File: config.mk
export PLATFORM = ihp-sg13g2
export DESIGN_NAME = lmfe_win_ctrl_flat
export DESIGN_NICKNAME = d
export VERILOG_FILES = /design/src/rtl/lmfe_win_ctrl_if.sv /design/src/rtl/lmfe_win_ctrl.sv /design/src/flat_wrapper.sv
export SDC_FILE = /design/constraint.sdc
export NUM_CORES = 1
export LEC_CHECK = 0
export ABC_AREA = 1
export BUFFER_PORTS_ARGS = -buffer_cell sg13g2_buf_2
export CORE_ASPECT_RATIO = 1.75
export CORE_UTILIZATION = 62
export CTS_CLUSTER_SIZE = 7
export DETAILED_ROUTE_END_ITERATION = 10
export PLACE_DENSITY = 0.81
export SLEW_MARGIN = 40
export SYNTH_ARGS = -nofsm -noshare
export SYNTH_HDL_FRONTEND = slang
export SYNTH_SLANG_ARGS = --single-unit
File: constraint.sdc
create_clock -name clk -period 1.71 [get_ports clk]
set_clock_uncertainty 0.05 [all_clocks]
set_input_delay 0.171 -clock clk [delete_from_list [all_inputs] [get_ports clk]]
set_output_delay 0.171 -clock clk [all_outputs]
set_load 0.02 [all_outputs]
File: src/rtl/lmfe_win_ctrl_if.sv
// Column stream interface between the window source and lmfe_win_ctrl.
// Carries one WIN-pixel column per handshake plus the one-cycle FLUSH request.
interface lmfe_win_ctrl_if #(
    parameter int WIN = 7,
    parameter int DW  = 8
) ();
    logic              COL_VLD;
    logic [WIN*DW-1:0] COL_DAT;
    logic              COL_RDY;
    logic              FLUSH;

    modport master (
        output COL_VLD,
        output COL_DAT,
        output FLUSH,
        input  COL_RDY
    );

    modport slave (
        input  COL_VLD,
        input  COL_DAT,
        input  FLUSH,
        output COL_RDY
    );
endinterface

File: src/rtl/lmfe_win_ctrl.sv
// lmfe_win_ctrl: window controller in front of the 49-entry insert/delete
// median engine. Keeps a WIN-column pixel history and, for every accepted
// column, replays WIN insert/delete pairs into the engine before capturing
// the engine median. FLUSH drains every held pixel back to all-ones.
// Optional macro LMFE_WIN_PROTO_CHK_EN adds a sticky PROTO_ERR output that
// flags column-handshake and FLUSH misuse by the upstream source.
module lmfe_win_ctrl #(
    parameter int WIN = 7,
    parameter int DW  = 8
) (
    input  logic           clk,
    input  logic           RST,
    lmfe_win_ctrl_if.slave col,
    output logic           SEN,
    output logic [DW-1:0]  INS,
    output logic [DW-1:0]  DEL,
    input  logic [DW-1:0]  MED_IN,
    output logic [DW-1:0]  MED_OUT,
    output logic           MED_VLD,
    output logic           BUSY
`ifdef LMFE_WIN_PROTO_CHK_EN
    ,
    output logic           PROTO_ERR
`endif
);

    localparam int IW = (WIN > 1) ? $clog2(WIN) : 1;
    localparam int CW = $clog2(WIN + 1);
    localparam logic [DW-1:0] EMPTY = {DW{1'b1}};

    typedef enum logic [1:0] {
        IDLE,
        UPD,
        WAIT,
        FLSH
    } state_t;

    state_t        state_q, state_d;
    logic [CW-1:0] col_cnt_q, col_cnt_d;
    logic [IW-1:0] wr_ptr_q, wr_ptr_d;
    logic [IW-1:0] k_q, k_d;
    logic [IW-1:0] slot_q, slot_d;
    logic          flush_pend_q, flush_pend_d;
    logic [DW-1:0] med_out_q, med_out_d;
    logic          med_vld_q, med_vld_d;

    logic [DW-1:0] hist_q [WIN][WIN];
    logic [DW-1:0] stage_q [WIN];

    logic flush_req;
    logic accept;
    logic row_last;
    logic slot_last;
    logic win_full;

    assign flush_req   = col.FLUSH || flush_pend_q;
    assign col.COL_RDY = (state_q == IDLE) && !flush_pend_q && !col.FLUSH && !RST;
    assign accept      = col.COL_VLD && col.COL_RDY;
    assign row_last    = (k_q == IW'(WIN - 1));
    assign slot_last   = (slot_q == IW'(col_cnt_q - 1'b1));
    assign win_full    = (col_cnt_q == CW'(WIN));

    // State register; reset returns the controller to IDLE.
    always_ff @(posedge clk) begin
        if (RST) state_q <= IDLE;
        else     state_q <= state_d;
    end

    // Next-state selection: flush requests outrank new columns in IDLE.
    always_comb begin
        state_d = state_q;
        case (state_q)
            IDLE: begin
                if (flush_req) begin
                    state_d = (col_cnt_q != '0) ? FLSH : IDLE;
                end else if (accept) begin
                    state_d = UPD;
                end
            end
            UPD:     if (row_last) state_d = WAIT;
            WAIT:    state_d = IDLE;
            FLSH:    if (row_last && slot_last) state_d = IDLE;
            default: state_d = IDLE;
        endcase
    end

    // Engine drive: SEN low only while a real insert/delete pair is presented.
    always_comb begin
        SEN = 1'b1;
        INS = EMPTY;
        DEL = EMPTY;
        case (state_q)
            UPD: begin
                SEN = 1'b0;
                INS = stage_q[k_q];
                DEL = win_full ? hist_q[wr_ptr_q][k_q] : EMPTY;
            end
            FLSH: begin
                SEN = 1'b0;
                INS = EMPTY;
                DEL = hist_q[slot_q][k_q];
            end
            default: ;
        endcase
    end

    // Counter and median next values; a flush only clears the pending flag once drained.
    always_comb begin
        col_cnt_d    = col_cnt_q;
        wr_ptr_d     = wr_ptr_q;
        k_d          = k_q;
        slot_d       = slot_q;
        med_out_d    = med_out_q;
        med_vld_d    = 1'b0;
        flush_pend_d = flush_pend_q || (col.FLUSH && (state_q != IDLE));
        case (state_q)
            IDLE: begin
                if (flush_req) begin
                    if (col_cnt_q == '0) flush_pend_d = 1'b0;
                    k_d    = '0;
                    slot_d = '0;
                end else if (accept) begin
                    k_d = '0;
                end
            end
            UPD: begin
                if (row_last) begin
                    k_d       = '0;
                    wr_ptr_d  = (wr_ptr_q == IW'(WIN - 1)) ? '0 : wr_ptr_q + 1'b1;
                    col_cnt_d = win_full ? col_cnt_q : col_cnt_q + 1'b1;
                end else begin
                    k_d = k_q + 1'b1;
                end
            end
            WAIT: begin
                med_out_d = MED_IN;
                med_vld_d = win_full;
            end
            FLSH: begin
                if (row_last && slot_last) begin
                    col_cnt_d    = '0;
                    wr_ptr_d     = '0;
                    k_d          = '0;
                    slot_d       = '0;
                    flush_pend_d = 1'b0;
                end else if (row_last) begin
                    k_d    = '0;
                    slot_d = slot_q + 1'b1;
                end else begin
                    k_d = k_q + 1'b1;
                end
            end
            default: ;
        endcase
    end

    // Control registers with synchronous reset.
    always_ff @(posedge clk) begin
        if (RST) begin
            col_cnt_q    <= '0;
            wr_ptr_q     <= '0;
            k_q          <= '0;
            slot_q       <= '0;
            flush_pend_q <= 1'b0;
            med_out_q    <= '0;
            med_vld_q    <= 1'b0;
        end else begin
            col_cnt_q    <= col_cnt_d;
            wr_ptr_q     <= wr_ptr_d;
            k_q          <= k_d;
            slot_q       <= slot_d;
            flush_pend_q <= flush_pend_d;
            med_out_q    <= med_out_d;
            med_vld_q    <= med_vld_d;
        end
    end

    // Pixel storage: staging on accept, history overwritten row by row during UPD.
    always_ff @(posedge clk) begin
        if (accept) begin
            for (int r = 0; r < WIN; r++) begin
                stage_q[r] <= col.COL_DAT[r*DW +: DW];
            end
        end
        if (!RST && (state_q == UPD)) begin
            hist_q[wr_ptr_q][k_q] <= stage_q[k_q];
        end
    end

    assign MED_OUT = med_out_q;
    assign MED_VLD = med_vld_q;
    assign BUSY    = (state_q != IDLE);

`ifdef LMFE_WIN_PROTO_CHK_EN
    logic              prev_vld_q;
    logic              prev_rdy_q;
    logic [WIN*DW-1:0] prev_dat_q;
    logic              proto_err_q;
    logic              proto_err_d;

    // A stalled column must stay valid and stable; FLUSH must not stack on a pending one.
    always_comb begin
        proto_err_d = proto_err_q
                    || (prev_vld_q && !prev_rdy_q
                        && (!col.COL_VLD || (col.COL_DAT != prev_dat_q)))
                    || (col.FLUSH && flush_pend_q);
    end

    // Previous-cycle handshake snapshot and the sticky error flag.
    always_ff @(posedge clk) begin
        if (RST) begin
            prev_vld_q  <= 1'b0;
            prev_rdy_q  <= 1'b0;
            prev_dat_q  <= '0;
            proto_err_q <= 1'b0;
        end else begin
            prev_vld_q  <= col.COL_VLD;
            prev_rdy_q  <= col.COL_RDY;
            prev_dat_q  <= col.COL_DAT;
            proto_err_q <= proto_err_d;
        end
    end

    assign PROTO_ERR = proto_err_q;
`endif

endmodule
File: src/flat_wrapper.sv
// flat-port wrapper written by rule: the top's interface ports become plain ports
module lmfe_win_ctrl_flat 
#(
    parameter int WIN = 7,
    parameter int DW  = 8
)
  (clk, RST, SEN, INS, DEL, MED_IN, MED_OUT, MED_VLD, BUSY, col_COL_VLD, col_COL_DAT, col_FLUSH, col_COL_RDY);
  lmfe_win_ctrl_if #(.WIN(WIN), .DW(DW)) col_i ();
  input  logic clk;
  input  logic RST;
  output logic SEN;
  output logic [DW-1:0] INS;
  output logic [DW-1:0] DEL;
  input  logic [DW-1:0] MED_IN;
  output logic [DW-1:0] MED_OUT;
  output logic MED_VLD;
  output logic BUSY;
  input wire logic [$bits(col_i.COL_VLD)-1:0] col_COL_VLD;
  input wire logic [$bits(col_i.COL_DAT)-1:0] col_COL_DAT;
  input wire logic [$bits(col_i.FLUSH)-1:0] col_FLUSH;
  output wire logic [$bits(col_i.COL_RDY)-1:0] col_COL_RDY;
  assign col_i.COL_VLD = col_COL_VLD;
  assign col_i.COL_DAT = col_COL_DAT;
  assign col_i.FLUSH = col_FLUSH;
  assign col_COL_RDY = col_i.COL_RDY;
  lmfe_win_ctrl #(.WIN(WIN), .DW(DW)) u_core (.clk(clk), .RST(RST), .col(col_i), .SEN(SEN), .INS(INS), .DEL(DEL), .MED_IN(MED_IN), .MED_OUT(MED_OUT), .MED_VLD(MED_VLD), .BUSY(BUSY));
endmodule
File: ihp-sg13g2_excerpts/config.mk
# From ihp-sg13g2/config.mk (excerpt)
# The design's config.mk overrides what is set with ?=.
export DONT_USE_CELLS += \
sg13g2_lgcp_1 \
sg13g2_sighold \
sg13g2_slgcp_1 \
sg13g2_dfrbp_2
export MIN_ROUTING_LAYER    ?= Metal2
export MAX_ROUTING_LAYER    ?= Metal5
File: ihp-sg13g2_excerpts/tech.lef
# From ihp-sg13g2/lef/sg13g2_tech.lef (excerpt)
LAYER Metal2
  TYPE ROUTING ;
  DIRECTION VERTICAL ;
  PITCH 0.48 ;
  WIDTH 0.20 ;
END Metal2
LAYER Metal3
  TYPE ROUTING ;
  DIRECTION HORIZONTAL ;
  PITCH 0.42 ;
  WIDTH 0.20 ;
END Metal3
LAYER Metal4
  TYPE ROUTING ;
  DIRECTION VERTICAL ;
  PITCH 0.48 ;
  WIDTH 0.20 ;
END Metal4
LAYER Metal5
  TYPE ROUTING ;
  DIRECTION HORIZONTAL ;
  PITCH 0.42 ;
  WIDTH 0.20 ;
END Metal5
# From ihp-sg13g2/lef/sg13g2_stdcell.lef (excerpt)
SITE CoreSite
  CLASS CORE ;
  SIZE 0.48 BY 3.78 ;
END CoreSite
File: ihp-sg13g2_excerpts/setRC.tcl
# From ihp-sg13g2/setRC.tcl (excerpt)
# kohm/um and pF/um, for estimates until the routed wires are extracted.
set_layer_rc -layer Metal2 -resistance 2.53519E-03 -capacitance 1.69121E-04
set_layer_rc -layer Metal3 -resistance 1.54329E-03 -capacitance 1.82832E-04
set_layer_rc -layer Metal4 -resistance 6.31424E-04 -capacitance 1.66454E-04
set_layer_rc -layer Metal5 -resistance 6.84051E-04 -capacitance 8.57431E-05
set_wire_rc -signal -resistance 2.07259E-03 -capacitance 1.73072E-04
set_wire_rc -clock -resistance 2.48603E-03 -capacitance 1.44812E-04
File: ihp-sg13g2_excerpts/cells.lib
/* An excerpt, not the whole library; the values are those that the flow read. It holds, for a
   selection of cell families, the type with the most total area after synthesis (run 1). Some cells
   of the worst setup path after layout (run 1) are included. Some of that path's arcs have their
   delay table, in full. The other tables are samples, cut to their first index points. Other cells,
   attributes and tables are omitted. */
/* ihp-sg13g2/lib/sg13g2_stdcell_typ_1p20V_25C.lib */
library (sg13g2_stdcell_typ_1p20V_25C) {
  delay_model : table_lookup;
  capacitive_load_unit (1,pf);
  leakage_power_unit : "1pW";
  time_unit : "1ns";
  voltage_unit : "1V";
  input_threshold_pct_fall : 50;
  input_threshold_pct_rise : 50;
  nom_temperature : 25;
  nom_voltage : 1.2;
  output_threshold_pct_fall : 50;
  output_threshold_pct_rise : 50;
  slew_lower_threshold_pct_fall : 20;
  slew_lower_threshold_pct_rise : 20;
  slew_upper_threshold_pct_fall : 80;
  slew_upper_threshold_pct_rise : 80;
  operating_conditions (sg13g2_stdcell_typ_1p20V_25C) {
    process : 1;
    temperature : 25;
    voltage : 1.2;
  }
  power_lut_template (POWER_7x7ds1) {
    variable_1 : input_transition_time;
    variable_2 : total_output_net_capacitance;
  }
  lu_table_template (TIMING_DELAY_7x7ds1) {
    variable_1 : input_net_transition;
    variable_2 : total_output_net_capacitance;
  }
  power_lut_template (passive_POWER_7x1ds1) {
    variable_1 : input_transition_time;
  }
  cell (sg13g2_a21oi_1) {
    area : 9.072;
    cell_leakage_power : 114.477;
    pin (Y) {
      direction : "output";
      function : "!((A1*A2)+B1)";
    }
    pin (A1) {
      direction : "input";
      capacitance : 0.00301392;
      rise_capacitance : 0.00298592;
      fall_capacitance : 0.00304192;
    }
    pin (A2) {
      direction : "input";
      capacitance : 0.00304949;
      rise_capacitance : 0.00309582;
      fall_capacitance : 0.00300316;
    }
    pin (B1) {
      direction : "input";
      capacitance : 0.00287829;
      rise_capacitance : 0.0029488;
      fall_capacitance : 0.00280779;
    }
  }
  cell (sg13g2_buf_4) {
    area : 14.5152;
    cell_leakage_power : 337.354;
    pin (X) {
      direction : "output";
      function : "A";
    }
    pin (A) {
      direction : "input";
      capacitance : 0.00370215;
      rise_capacitance : 0.0038592;
      fall_capacitance : 0.00354511;
    }
  }
  cell (sg13g2_buf_8) {
    area : 23.5872;
    pin (X) {
      direction : "output";
      function : "A";
      timing () {
        related_pin : "A";
        timing_sense : positive_unate;
        timing_type : combinational;
        cell_fall (TIMING_DELAY_7x7ds1) {
          index_1 ("0.0186, 0.0966, 0.174, 0.3294, 0.6408, 1.263, 2.5074");
          index_2 ("0.001, 0.1872, 0.312, 0.5184, 0.864, 1.44, 2.4");
          values ( \
            "0.0630408, 0.128584, 0.164302, 0.222447, 0.319423, 0.480942, 0.749679", \
            "0.100198, 0.166951, 0.202729, 0.260967, 0.357986, 0.519298, 0.787991", \
            "0.124937, 0.193854, 0.229647, 0.287936, 0.384826, 0.546217, 0.814808", \
            "0.160674, 0.234479, 0.270332, 0.328381, 0.425315, 0.58644, 0.855168", \
            "0.209615, 0.292884, 0.329405, 0.386781, 0.483137, 0.643491, 0.912004", \
            "0.270826, 0.368124, 0.405768, 0.465241, 0.5607, 0.720198, 0.98756", \
            "0.347584, 0.465706, 0.509064, 0.569767, 0.666411, 0.82741, 1.09411" \
          );
        }
      }
    }
    pin (A) {
      direction : "input";
      capacitance : 0.00856578;
      rise_capacitance : 0.00870885;
      fall_capacitance : 0.00842272;
    }
  }
  cell (sg13g2_dfrbpq_1) {
    area : 48.9888;
    cell_leakage_power : 510.516;
    pin (Q) {
      direction : "output";
      function : "IQ";
    }
    pin (CLK) {
      direction : "input";
      capacitance : 0.00276968;
      rise_capacitance : 0.00296935;
      fall_capacitance : 0.00253673;
      internal_power () {
        rise_power (passive_POWER_7x1ds1) {
          index_1 ("0.0186, 0.0966, 0.174");
          values ( \
            "0.0110468, 0.0106605, 0.0106869" \
          );
        }
      }
    }
    pin (D) {
      direction : "input";
      capacitance : 0.00141962;
      rise_capacitance : 0.00140953;
      fall_capacitance : 0.00142972;
    }
    pin (RESET_B) {
      direction : "input";
      capacitance : 0.00508666;
      rise_capacitance : 0.00509659;
      fall_capacitance : 0.00507838;
    }
    ff (IQ,IQN) {
      clear : "RESET_B'";
      clocked_on : "CLK";
      next_state : "D";
    }
  }
  cell (sg13g2_nand2_1) {
    area : 7.2576;
    cell_leakage_power : 81.2456;
    pin (Y) {
      direction : "output";
      function : "!(A*B)";
      internal_power () {
        related_pin : "B";
        rise_power (POWER_7x7ds1) {
          index_1 ("0.0186, 0.0966");
          index_2 ("0.001, 0.0234");
          values ( \
            "0.00191815, 0.00206323", \
            "0.00176814, 0.00192937" \
          );
        }
      }
    }
    pin (A) {
      direction : "input";
      capacitance : 0.00288593;
      rise_capacitance : 0.00292764;
      fall_capacitance : 0.00284422;
    }
    pin (B) {
      direction : "input";
      capacitance : 0.00297812;
      rise_capacitance : 0.00309603;
      fall_capacitance : 0.0028602;
    }
  }
  cell (sg13g2_nor2_2) {
    area : 10.8864;
    pin (Y) {
      direction : "output";
      function : "!(A+B)";
      timing () {
        related_pin : "B";
        timing_sense : negative_unate;
        timing_type : combinational;
        cell_fall (TIMING_DELAY_7x7ds1) {
          index_1 ("0.0186, 0.0966, 0.174, 0.3294, 0.6408, 1.263, 2.5074");
          index_2 ("0.001, 0.0234, 0.039, 0.0648, 0.108, 0.18, 0.3");
          values ( \
            "0.0197571, 0.0476104, 0.0650549, 0.0937577, 0.141823, 0.221673, 0.354802", \
            "0.0386333, 0.0870498, 0.10944, 0.141944, 0.191559, 0.271936, 0.405015", \
            "0.0485818, 0.112864, 0.141504, 0.180362, 0.23623, 0.320312, 0.454285", \
            "0.060578, 0.150354, 0.188545, 0.239802, 0.308881, 0.40617, 0.549165", \
            "0.0757694, 0.202549, 0.257308, 0.327136, 0.420615, 0.5438, 0.714947", \
            "0.0931214, 0.270547, 0.349765, 0.451501, 0.580804, 0.751288, 0.973879", \
            "0.108972, 0.352664, 0.46555, 0.612956, 0.803258, 1.04346, 1.35258" \
          );
        }
      }
    }
    pin (A) {
      direction : "input";
      capacitance : 0.00580332;
      rise_capacitance : 0.0057576;
      fall_capacitance : 0.00584904;
    }
    pin (B) {
      direction : "input";
      capacitance : 0.00560432;
      rise_capacitance : 0.00575112;
      fall_capacitance : 0.00545751;
    }
  }
  cell (sg13g2_o21ai_1) {
    area : 9.072;
    cell_leakage_power : 126.64;
    pin (Y) {
      direction : "output";
      function : "!((A1+A2)*B1)";
    }
    pin (A1) {
      direction : "input";
      capacitance : 0.00337155;
      rise_capacitance : 0.00346418;
      fall_capacitance : 0.00327892;
    }
    pin (A2) {
      direction : "input";
      capacitance : 0.0033406;
      rise_capacitance : 0.00352754;
      fall_capacitance : 0.00315366;
    }
    pin (B1) {
      direction : "input";
      capacitance : 0.00320963;
      rise_capacitance : 0.00329962;
      fall_capacitance : 0.00311964;
    }
  }
}
Word-level counts from Yosys, hierarchy flattened
Memories as Yosys holds them, arrays and structs flattened. A register that Yosys moved wholly into a read port is not among the register bits. Index checks and enable logic that the tools add are counted.

Add/sub/neg operators: 5. Order comparisons: 2. Eq/ne operators: 13. Muxes and demuxes: 48. Bitwise gates (word level): 2. Reductions and logical operators: 27.

Operator list (number): 56-bit two-way mux (1); 8-bit two-way mux (7); 3-bit two-way mux (18); 8-bit binary-select mux with 3-bit select (2); 8-bit demux with 3-bit select (1); 3-bit one-hot mux with 2 select lines (3); 8-bit one-hot mux with 2 select lines (1); 3-bit by 1-bit adder with 3-bit output (second input constant) (4); 2-bit two-way mux (5); 3-bit == test (second input constant) (3); 3-bit one-hot mux with 3 select lines (1); 3-bit AND reduction (3); 1-bit logical AND (8); 2-bit one-hot mux with 4 select lines (1); 1-bit two-way mux (7); 2-bit by 1-bit inequality test with 1-bit output (second input constant) (3); 3-bit by 1-bit inequality test with 1-bit output (second input constant) (2); 2-bit nonzero test (3); 3-bit nonzero test (2); 2-bit == test (second input constant) (2); 4-bit greater-or-equal comparator (second input constant) (1); 4-bit by 1-bit < comparator with 1-bit output (second input constant) (1); 3-bit NOT with 4-bit output (1); 4-bit AND reduction (1); other kinds (12) (16).

Flip-flop bits (word level): 24. RAM bits: 448. Output and inout port bits: 28. Word-level logic and storage cells: 107. Memories kept: 2.

Memory list: u_core.hist_q (words 7, width 56, read ports 2, clocked after memory_dff 2, write ports 1, RTL line lmfe_win_ctrl.sv:47) `logic [DW-1:0] hist_q [WIN][WIN];`; u_core.stage_q (words 7, width 8, read ports 1, clocked after memory_dff 1, write ports 7, RTL line lmfe_win_ctrl.sv:48) `logic [DW-1:0] stage_q [WIN];`.

Depth between registers and ports, before layout
Gate-level depths: netlist (run 1).

Depth after elaboration: 10. Depth in mapped cells: 17. Mapped depth without buffers: 12.

Worst setup path before layout (run 1)
Ideal clock, no wire load.

Path kind: register to output. Start point: register (tool-made name). End point: output port DEL[0]. Arrival: 1.119 ns. Required time: 1.489 ns. Path slack: 0.370 ns. Stages on the path, launching flop included: 14. Buffers on the path: 5. Cells stage by stage: dfrbpq_1 -> buf_8 -> inv_1 -> buf_4 -> buf_8 -> buf_8 -> buf_8 -> o21ai_1 -> nand3_1 -> nand3_1 -> nand3_1 -> nand2_1 -> nor2b_1 -> nor2_1.

RTL lines: to (decl) (RTL line flat_wrapper.sv:13) `output logic [DW-1:0] DEL;`.

Final worst setup path (run 1)
Start point: register u_core.col_cnt_q[0]. End point: output port DEL[7].

Longest elaborated chain between the ends: 3.

Ends and longest elaborated chain: from (decl) (RTL line lmfe_win_ctrl.sv:39) `logic [CW-1:0] col_cnt_q, col_cnt_d;`; from (signal assigned) (RTL line lmfe_win_ctrl.sv:168) `col_cnt_q <= col_cnt_d;`; 3-bit == test (RTL line lmfe_win_ctrl.sv:61) `assign win_full = (col_cnt_q == CW'(WIN));`; 8-bit two-way mux (RTL line lmfe_win_ctrl.sv:96) `DEL = win_full ? hist_q[wr_ptr_q][k_q] : EMPTY;`; 8-bit one-hot mux with 2 select lines (RTL line lmfe_win_ctrl.sv:92) `case (state_q)`.

Every way passes these cells.

The excerpt's cells in the synthesized netlist (run 1)
Cells by type: dfrbpq_1 (number 481, area of all instances 23563.6 µm²); nand2_1 (number 947, area of all instances 6872.9 µm²); o21ai_1 (number 615, area of all instances 5579.3 µm²); a21oi_1 (number 402, area of all instances 3646.9 µm²); buf_4 (number 145, area of all instances 2104.7 µm²); buf_8 (number 45, area of all instances 1061.4 µm²); nor2_2 (number 11, area of all instances 119.8 µm²); types not in the excerpt (25) (number 1046, area of all instances 9082.8 µm²); total (number 3692, area of all instances 52031.4 µm²).

Cell delays on the worst setup path of the routed design (run 1)
With extracted wires. A load is pins plus wire; the timer also models wire resistance, so a delay can differ from the table's value at that load.

Path kind: register to output. Clock arrival at the launching flip-flop: 0.3253 ns.

Arc by arc: dfrbpq_1 (arc CLK to Q, transitions rise to rise, input wire delay 0.0000 ns, slew at the input 0.0246 ns, load 0.0435 pF, cell delay 0.2799 ns); nand2_1 (arc A to Y, transitions rise to fall, input wire delay 0.0007 ns, slew at the input 0.1813 ns, load 0.0113 pF, cell delay 0.1295 ns); nor2_1 (arc B to Y, transitions fall to rise, input wire delay 0.0001 ns, slew at the input 0.1006 ns, load 0.0109 pF, cell delay 0.1233 ns); inv_1 (arc A to Y, transitions rise to fall, input wire delay 0.0002 ns, slew at the input 0.1147 ns, load 0.0468 pF, cell delay 0.1827 ns); nor2_2 (arc B to Y, transitions fall to rise, input wire delay 0.0007 ns, slew at the input 0.1558 ns, load 0.0258 pF, cell delay 0.1624 ns); inv_1 (arc A to Y, transitions rise to fall, input wire delay 0.0002 ns, slew at the input 0.1374 ns, load 0.0317 pF, cell delay 0.1573 ns); a21oi_1 (arc B1 to Y, transitions fall to rise, input wire delay 0.0003 ns, slew at the input 0.1207 ns, load 0.0044 pF, cell delay 0.0986 ns); nand3_1 (arc C to Y, transitions rise to fall, input wire delay 0.0000 ns, slew at the input 0.0773 ns, load 0.0214 pF, cell delay 0.2030 ns); nor2_2 (arc B to Y, transitions fall to rise, input wire delay 0.0006 ns, slew at the input 0.1954 ns, load 0.0070 pF, cell delay 0.0916 ns); nor2_2 (arc B to Y, transitions rise to fall, input wire delay 0.0001 ns, slew at the input 0.0737 ns, load 0.0185 pF, cell delay 0.0659 ns); buf_8 (arc A to X, transitions fall to fall, input wire delay 0.0004 ns, slew at the input 0.0534 ns, load 0.0247 pF, cell delay 0.0879 ns).

Arrival: 1.9113 ns. Required time: 1.4890 ns. Path slack: -0.4223 ns.

==> results.txt, run 1 <==
Outcome: finished, violations left
Failing checks: max-fanout violations, negative setup slack
Unique masters post-synth: 32
Synth Cell Area: 52030 um2
RSZ-0062 raised after global routing: yes
MaxCap Viol Count: 0
Yosys warns: 2
Initial antenna violation count: 0
Hold Crit Depth: 3
Drt wl/cell: 33.02 um
Number of global-route vias before repair: 27810
XOR/XNOR Fraction of Synth Area: 0.001395
Post-synthesis mux area share: 0.01709
Fmax: 469.0 MHz
Worst path most repeated cell: nor2_2
Max-Slew Margin vs Limit: 0.8362
Share of layout cells above drive strength 1: 0.1583
First-pass GRT wire length: 216200 um
Crit path time final: 2132 ps
Power per cell area: 670.0 nW/um2
Critical path's largest stage delay: 280 ps
CP Buf/Inv Count: 3
CP Capture Type: output pin
Area of the multi-input gates: 23080 um2
Worst VDD drop: 31.41 mV
Main combinational cell family by area after synthesis: simple AND/OR/NAND/NOR gates
CTS tree: done
Die Span X: 254.0 um
Leak: 1678 nW
Metal3 usage: 0.2090
H-Tree Level Count: 4
HP Class: input pin to flop
Startpoint Class: flop
Vias: 31940
Port Buffers: 95
Core Box Area: 83380 um2
Final core occ: 0.7833
Total CTS buffers: 86
Register area: 23580 um2
Die area: 106200 um2
Hold path endpoint: u_core.flush_pend_q
WL final: 154900 um
# diodes: 0
Worst Path Arrival: 1910 ps
Fin nets: 4751
Slew Limit Fails: 0
GR Util Metal2: 0.4728
I/O Pins: 96
Synth Instances: 3692
Initial Utilization: 0.6240
Row cnt: 101
Longest Clk Path Bufs: 3
Tap Count: 0
Gr usage total: 0.1792
Reg2reg setup slack: -100 ps
Yosys reg bits: 481
Vias/cell: 6.805
Hold Crit Start: col_FLUSH
Area growth from synthesis to layout: 25.52%
Final hold vios: 0
Congestion Overflow GR: 0
Tcrit/Tclk final: 1.247
Pins over their fanout limit: 1
Die Span Y: 418.2 um
Sink Count: 481
Final setup vio count: 30
Critical Path RT: 1490 ps
Overall Power: 0.04376 W
WP depth: 10
Most used cells in the layout excluding fill and tap cells: nand2_1 (869), o21ai_1 (615), tiehi (481)
Top Usage Layer GRT: Metal2
Antenna-violating nets left: 0
Largest net degree at the start of global routing: 17
Reg-to-reg critical path endpoint: u_core.hist_q[5][25]
Final Wtd Congestion: 0.6040
Slew @ Worst Pin: 410.8 ps
Final WS setup: -422.3 ps
R2R cell count: 11
Most common cell after layout, fill and taps aside: nand2_1
Critical path class: flop to output pin
GR Metal4 Demand/Resource: 0.07064
Crit-path cells: nand2_1, nor2_1, inv_1, nor2_2, inv_1, a21oi_1, nand3_1, nor2_2, nor2_2, buf_8
DP HPWL: 106300 um
Sequential share of the synthesized area: 0.4529
Reg clk slew, reported paths: 20 ps
First DRT Iteration DRCs: 3993
Post-synthesis simple-gate area fraction: 0.2352
Slowest cell on the critical path: dfrbpq_1
Largest delay contributor family on the critical path: simple AND/OR/NAND/NOR gates
Fill cells: 3238
CTS root buffer: buf_16
Post-synthesis compound-gate area fraction: 0.1795
Mean Syn Cell Area: 14.09 um2
Clk Latency, worst-skew pair: 330 ps
First-pass iteration count of the detailed router: 8
Critical path peak fanout: 5
DRC: 0
==> worst max path at each step <==
stage / from / to
finish: u_core.col_cnt_q[0] / DEL[7]
global placement: flop / DEL[7]
detailed placement: flop / DEL[3]
floorplan: flop / DEL[0]
CTS: flop / DEL[5]
global route: flop / DEL[2]
==> layer usage <==
metal	vias up	wire length, um
Metal3	3337	51830
Metal2	14530	70250
Metal4	85	32390
Metal1	13990	-
Metal5	-	484
==> final cells by class <==
cell class                      count  area share
Timing Repair Buffer              777      0.1443
Multi-Input combinational cell   2636      0.3534
Tie cell                          481     0.05345
Clock inverter                      1   0.0001111
Clock buffer                       97     0.06737
Inverter                          220     0.02031
Sequential cell                   481      0.3610
==> report_power, final <==
part / internal [W] / switching (W) / total, W
Clock: 0.00823 / 0.00388 / 0.0121
Sequential: 0.0170 / 0.000778 / 0.0178
Combinational: 0.00523 / 0.00864 / 0.0139
Total: 0.0305 / 0.0133 / 0.0438
==> registers in the layout (all words and copies together) (netlist names), named ones only <==
signal               count
u_core.stage_q          56
u_core.MED_OUT           8
u_core.k_q               3
u_core.col_cnt_q         3
u_core.hist_q          392
u_core.slot_q            3
u_core.flush_pend_q      1
u_core.state_q           2
u_core.MED_VLD           1
u_core.wr_ptr_q          3
==> synth_stat cells, drive strengths merged <==
library cell | count | area share
a21o | 3 | 0.00073
a21oi | 405 | 0.071
a22oi | 3 | 0.00063
and2 | 7 | 0.0012
and3 | 2 | 0.00049
buf | 354 | 0.089
dfrbpq | 481 | 0.45
inv | 220 | 0.025
mux2 | 49 | 0.017
nand2 | 997 | 0.14
nand2b | 70 | 0.012
nand3 | 250 | 0.044
nand3b | 3 | 0.00073
nand4 | 4 | 0.00084
nor2 | 188 | 0.027
nor2b | 17 | 0.0030
nor3 | 18 | 0.0036
o21ai | 615 | 0.11
tiehi | 1 | 0.00014
xnor2 | 5 | 0.0014
==> tightest hold or removal path, cell delays in order <==
cell    delay (ps)
buf_2           80
nor2_1         150
nor3_1         100
==> stage by stage <==
stage / setup slack [ps] / TNS, ps / std cells / hold slack (ps) / area [um2]
after detailed placement: -263.0 / -1787 / 4502 / 228.0 / 57860
after global placement: -125.7 / -458.7 / 4499 / 226.8 / 57840
after CTS: -302.3 / -2277 / 4677 / 71.26 / 64190
after floorplan: 369.8 / 0 / 4172 / 216.8 / 55520
after global routing: -487.8 / -4476 / 4693 / 135.8 / 65310
final: -422.3 / -3554 / 4693 / 169.0 / 65310
==> cell families after synthesis <==
logic type,Yosys count
compound gates,1026
xor+xnor,5
buf+inv,574
flops,481
mux,49
other cells,1
simple gates,1556
==> timing repair <==
action | in CTS | in global routing
gates resized for setup | 143 | 162
endpoints found under the hold margin | 65 | 0
setup buffers | 13 | 19
pin swaps | 29 | 79
endpoints found under the setup margin | 14 | 98
cloned | 0 | 0
hold buffers | 65 | 0
Power figures use the tool's default switching activity.
==> run 2, diff against run 1 <==
--- a/config.mk
+++ b/config.mk
@@ -11,7 +11,8 @@
 export CORE_UTILIZATION = 62
 export CTS_CLUSTER_SIZE = 7
 export DETAILED_ROUTE_END_ITERATION = 10
-export PLACE_DENSITY = 0.81
+export PLACE_DENSITY = 0.93
+export REMOVE_ABC_BUFFERS = 1
 export SLEW_MARGIN = 40
 export SYNTH_ARGS = -nofsm -noshare
 export SYNTH_HDL_FRONTEND = slang
==> results.txt, run 2 (synthesis gave the netlist of run 1 again) <==
Outcome: finished, violations left
Failing checks: design-rule violations, negative hold slack, max-fanout violations, negative setup slack
R2R cell count: 10 (-1)
Antenna-violating nets left: 0 (unchanged)
Fmax: 407.7 MHz (-13%)
Row cnt: 101 (unchanged)
Total CTS buffers: 86 (unchanged)
DP HPWL: 104400 um (-1.8%)
Reg clk slew, reported paths: 30 ps (about the same)
Die area: 106200 um2 (unchanged)
Final hold vios: 1 (+1)
Drt wl/cell: 48.33 um (+46%)
First-pass GRT wire length: 273200 um (+26%)
Fill cells: 1997 (-38%)
Overall Power: 0.04722 W (+7.9%)
Final core occ: 0.7954 (+0.01212)
Max FFs per register: 392 (unchanged)
Reg-to-reg critical path endpoint: u_core.hist_q[0][40]
Slew @ Worst Pin: 393.7 ps (-17.08 ps)
Vias: 40470 (+27%)
WL final: 227800 um (+47%)
Tap Count: 0 (unchanged)
Most flop-heavy register: u_core.hist_q
Critical path class: flop to output pin
Sink Count: 481 (unchanged)
RSZ-0062 raised after global routing: yes
Initial Utilization: 0.6240 (unchanged)
Hold Crit Depth: 3 (unchanged)
Crit path time final: 2453 ps (+320.5 ps)
Clk Latency, worst-skew pair: 440 ps (+110 ps)
Port Buffers: 95 (unchanged)
Longest Clk Path Bufs: 3 (unchanged)
Final Wtd Congestion: 0.5571 (-7.8%)
Congestion Overflow GR: 0 (unchanged)
Slowest cell on the critical path: dfrbpq_2
HP Class: input pin to flop
Final setup vio count: 349 (+1100%)
Area growth from synthesis to layout: 27.46%
Pins over their fanout limit: 1 (unchanged)
Share of layout cells above drive strength 1: 0.1769 (+0.01860)
CTS tree: done
Worst VDD drop: 16.77 mV (-47%)
Most common cell after layout, fill and taps aside: nand2_1
Most used cells in the layout excluding fill and tap cells: nand2_1 (842), o21ai_1 (615), tiehi (481)
Final setup TNS: -41340 ps (-37780 ps)
Leak: 1880 nW (+12%)
Worst path most repeated cell: nand2_1
Crit-path cells: buf_8, buf_4, nor2_1, nor2_2, nand2_1, nand2_1, nand2_1, nand2_1, nand2_1, nand2_2, nor2_2, nand3_1, nand2_2, nand2_2, buf_8
MaxCap Viol Count: 0 (unchanged)
Area of the multi-input gates: 23360 um2 (+1.2%)
First DRT Iteration DRCs: 7685 (+92%)
Critical Path End: DEL[5]
Max-Slew Margin vs Limit: 0.8430 (+0.006811)
DRC: 33 (+33)
Die Span X: 254.0 um (unchanged)
Critical path peak fanout: 6 (+1)
Vias/cell: 8.586 (+26%)
Core Box Area: 83380 um2 (unchanged)
Slew Limit Fails: 0 (unchanged)
Fin nets: 4772 (+0.44%)
First-pass iteration count of the detailed router: 11 (+3)
Startpoint Class: flop
Worst Path Arrival: 2230 ps (+320 ps)
CTS root buffer: buf_16
H-Tree Level Count: 4 (unchanged)
Critical path's largest stage delay: 220 ps (-60 ps)
Gr usage total: 0.2299 (+0.05068)
# diodes: 0 (unchanged)
Critical Path RT: 1490 ps (about the same)
Hold WS: -34.29 ps (-203.3 ps)
Reg2reg setup slack: -370 ps (-270 ps)
Largest net degree at the start of global routing: 17 (unchanged)
Tcrit/Tclk final: 1.434 (+0.1874)
Number of global-route vias before repair: 33310 (+20%)
CP Capture Type: output pin
Final WS setup: -742.8 ps (-320.5 ps)
Register area: 23580 um2 (about the same)
Die Span Y: 418.2 um (unchanged)
I/O Pins: 96 (unchanged)
Initial antenna violation count: 0 (unchanged)
Power per cell area: 712.0 nW/um2 (+6.3%)
run 2: what timing repair did:
item / CTS / global route
resized for setup: 244 / 259
hold buffers: 60 / 2
setup buffers: 13 / 46
pin swaps: 71 / 103
hold endpoints to repair: 60 / 2
endpoints found under the setup margin: 66 / 325
run 2: worst min-delay path by stage:
| stage | slack (ps) | to | start |
|---|---|---|---|
| CTS | 4 | u_core.stage_q[4][1] | col_COL_DAT[33] |
| detailed placement | 230 | u_core.hist_q[0][9] | u_core.hist_q[0][9] |
| global placement | 220 | u_core.MED_OUT[3] | u_core.MED_OUT[3] |
| finish | -30 | u_core.stage_q[2][7] | col_COL_DAT[23] |
| global route | -30 | u_core.stage_q[2][7] | col_COL_DAT[23] |
| floorplan | 170 | u_core.state_q[1] | RST |
run 2: where the power goes:
part           switching (W)  total, W  internal [W]
clock network        0.00438    0.0126       0.00824
logic                 0.0110    0.0166       0.00560
registers           0.000954    0.0180        0.0170
run 2: stage by stage:
step	setup WS, ps	hold slack, ps	area, um2	std cells
5_1_grt	-719.7	-34.86	66320	4714
3_5_place_dp	-176.2	230.8	57500	4497
3_3_place_gp	-30.57	224.9	57490	4496
6_report	-742.8	-34.29	66320	4714
4_1_cts	-291.8	3.628	64370	4666
2_1_floorplan	-3526	173.7	50890	3818
run 2: cell type report:
type,instances,area share
Clock buffer,97,0.06634
Timing Repair Buffer,798,0.1528
Clock inverter,1,0.0001094
Tie cell,481,0.05264
Inverter,220,0.02030
Multi-Input combinational cell,2636,0.3523
Sequential cell,481,0.3556
run 2: per-layer routing:
| layer | wire length (um) | vias to the layer above | GRT usage |
|---|---|---|---|
| Metal3 | 69550 | 7335 | 0.2557 |
| Metal5 | 7602 | - | 0.0009409 |
| Metal2 | 74370 | 17450 | 0.5327 |
| Metal4 | 76280 | 1669 | 0.1790 |
| Metal1 | - | 14020 | - |
run 2: worst max-delay path: cells and delay by family, from the launching register on:
family / cells / cell delay (ps)
simple gates: 12 / 1250
buf+inv: 3 / 300
flops: 1 / 220
==> run 3, diff against run 2 <==
--- a/config.mk
+++ b/config.mk
@@ -6,7 +6,7 @@
 export NUM_CORES = 1
 export LEC_CHECK = 0
 export ABC_AREA = 1
-export BUFFER_PORTS_ARGS = -buffer_cell sg13g2_buf_2
+export BUFFER_PORTS_ARGS = -buffer_cell sg13g2_buf_4
 export CORE_ASPECT_RATIO = 1.75
 export CORE_UTILIZATION = 62
 export CTS_CLUSTER_SIZE = 7
==> constraint.sdc (replaced) <==
create_clock -name clk -period 2.6 [get_ports clk]
set_clock_uncertainty 0.05 [all_clocks]
set_input_delay 0.26 -clock clk [delete_from_list [all_inputs] [get_ports clk]]
set_output_delay 0.26 -clock clk [all_outputs]
set_load 0.02 [all_outputs]
==> results.txt, run 3 (synthesis gave the netlist of run 1 again) <==
Max FFs per register: 392 (unchanged)
Hold path endpoint: u_core.stage_q[6][4]
Share of layout cells above drive strength 1: 0.07711 (-0.09981)
Postcts setup bufs: 0 (-13)
GR Util Metal2: 0.4556 (-0.07710)
Port Buffers: 95 (unchanged)
Outcome: finished, violations left
WL final: 144900 um (-36%)
Vias: 31180 (-23%)
CTS root buffer: buf_16
Most used cells in the layout excluding fill and tap cells: nand2_1 (947), o21ai_1 (615), tiehi (481)
Power per cell area: 445.1 nW/um2 (-37%)
Fin nets: 4532 (-5.0%)
Startpoint Class: flop
Core Box Area: 83380 um2 (unchanged)
CP Capture Type: output pin
HP Class: input pin to flop
CTS tree: done
Overall Power: 0.02686 W (-43%)
Die Span Y: 418.2 um (unchanged)
Most common cell after layout, fill and taps aside: nand2_1
RSZ-0062 raised after global routing: yes
Critical path class: flop to output pin
Vias/cell: 6.968 (-19%)
DP HPWL: 103000 um (-1.4%)
Crit path time final: 2555 ps
Slew Limit Fails: 0 (unchanged)
DRC: 0 (-100%)
Fin area: 60340 um2 (-9.0%)
WL Metal4: 33750 um (-56%)
Tap Count: 0 (unchanged)
Fmax: 391.4 MHz
Die Span X: 254.0 um (unchanged)
Fill cells: 3391 (+70%)
Initial antenna violation count: 0 (unchanged)
H-Tree Level Count: 4 (unchanged)
Final core occ: 0.7237 (-0.07170)
# diodes: 0 (unchanged)
First DRT Iteration DRCs: 3827 (-50%)
GR Metal4 Demand/Resource: 0.08585 (-0.09316)
Metal3 usage: 0.1957 (-0.05999)
Final hold vios: 0 (-1)
Final cell count without fillers: 4474 (-5.1%)
Failing checks: max-fanout violations
I/O Pins: 96 (unchanged)
Hold Crit Depth: 2 (-1)
Metal3 WL post-DR: 47320 um (-32%)
Longest Clk Path Bufs: 3 (unchanged)
Worst Path Arrival: 2240 ps (about the same)
First-pass GRT wire length: 212400 um (-22%)
Metal2 Wirelength: 62960 um (-15%)
Critical path peak fanout: 8 (+2)
Row cnt: 101 (unchanged)
Placed instance count: 4374 (-2.7%)
Dpl cell area: 55880 um2 (-2.8%)
Top Usage Layer GRT: Metal2
Critical Path RT: 2290 ps (+800 ps)
Total CTS buffers: 86 (unchanged)
Most flop-heavy register: u_core.hist_q
Hold Crit Start: col_COL_DAT[52]
Leak: 1895 nW (+0.81%)
Slew @ Worst Pin: 793.5 ps (+399.8 ps)
Reg clk slew, reported paths: 20 ps (about the same)
R2R cell count: 7 (-3)
Initial Utilization: 0.6240 (unchanged)
First-pass iteration count of the detailed router: 6 (-5)
Pins over their fanout limit: 1 (unchanged)
Reg2reg setup slack: 360 ps (+730 ps)
Die area: 106200 um2 (unchanged)
Worst VDD drop: 9.598 mV (-43%)
MaxCap Viol Count: 0 (unchanged)
Tcrit/Tclk final: 0.9827
Max-Slew Margin vs Limit: 0.6836 (-0.1594)
Final Wtd Congestion: 0.6090 (+9.3%)
Final setup vio count: 0 (-100%)
Clk Latency, worst-skew pair: 330 ps (-110 ps)
Congestion Overflow GR: 0 (unchanged)
Reg-to-reg critical path endpoint: u_core.hist_q[2][15]
Antenna-violating nets left: 0 (unchanged)
Drt wl/cell: 32.40 um (-33%)
Hold WS: 73.20 ps (+107.5 ps)
Gr usage total: 0.1751 (-0.05472)
Largest net degree at the start of global routing: 17 (unchanged)
Area growth from synthesis to layout: 15.97%
Number of global-route vias before repair: 27690 (-17%)
Sink Count: 481 (unchanged)
==> run 3: cell count changes in the layout (fill, tap and decap cells not counted), sizes merged <==
cell	delta
buf	-180
dlygate4sd3	-60
==> run 3: layer usage <==
layer	vias to the layer above	share of wire
Metal5	-	0.0063
Metal4	166	0.23
Metal3	3506	0.33
Metal2	13980	0.43
Metal1	13530	-
==> run 3: how the worst max path moves through the flow <==
stage / cells past startpoint / start / slack [ps] / to
2_1_floorplan: 11 / flop / -2720 / DEL[6]
4_1_cts: 13 / flop / 30 / DEL[1]
3_3_place_gp: 13 / flop / 460 / DEL[1]
5_1_grt: 13 / flop / -30 / DEL[1]
6_report: 11 / flop / 50 / DEL[1]
3_5_place_dp: 12 / flop / 460 / DEL[6]
==> run 3: final cells by class <==
cell class | instances | area, um2 | share of cell area
repair buffers | 558 | 5040 | 0.08353
tie cells | 481 | 3491 | 0.05785
flip-flops and latches | 481 | 23570 | 0.3905
multi-input cells | 2636 | 22540 | 0.3735
inverters | 220 | 1297 | 0.02150
clock buffers | 97 | 4400 | 0.07292
clock inverters | 1 | 7.258 | 0.0001203
==> run 3: what timing repair did <==
action / CTS / global route
hold buffers: 1 / 1
endpoints found under the setup margin: 0 / 7
hold endpoints to repair: 1 / 1
resized for setup: 0 / 14
==> run 3: power by group <==
part           switching [W]  total (W)  internal (W)
sequential          0.000471     0.0117        0.0112
combinational        0.00514    0.00730       0.00216
clock                0.00250    0.00791       0.00541
==> run 3: critical path, stage by stage (launching register included) <==
cell      delay [ps]
dfrbpq_1         280
inv_2            190
buf_1            250
buf_1            260
buf_1            190
a21oi_1           70
a21oi_1          100
a21oi_1           80
nand2_1           50
nand2_1           60
a21oi_1          200
buf_4            180
==> run 3: through the flow <==
step / TNS (ps) / setup WS (ps)
finish: 0 / 45.00
global route: -31.64 / -27.76
CTS: 0 / 29.05
detailed placement: 0 / 459.8
global placement: 0 / 462.0
floorplan: -21290 / -2725
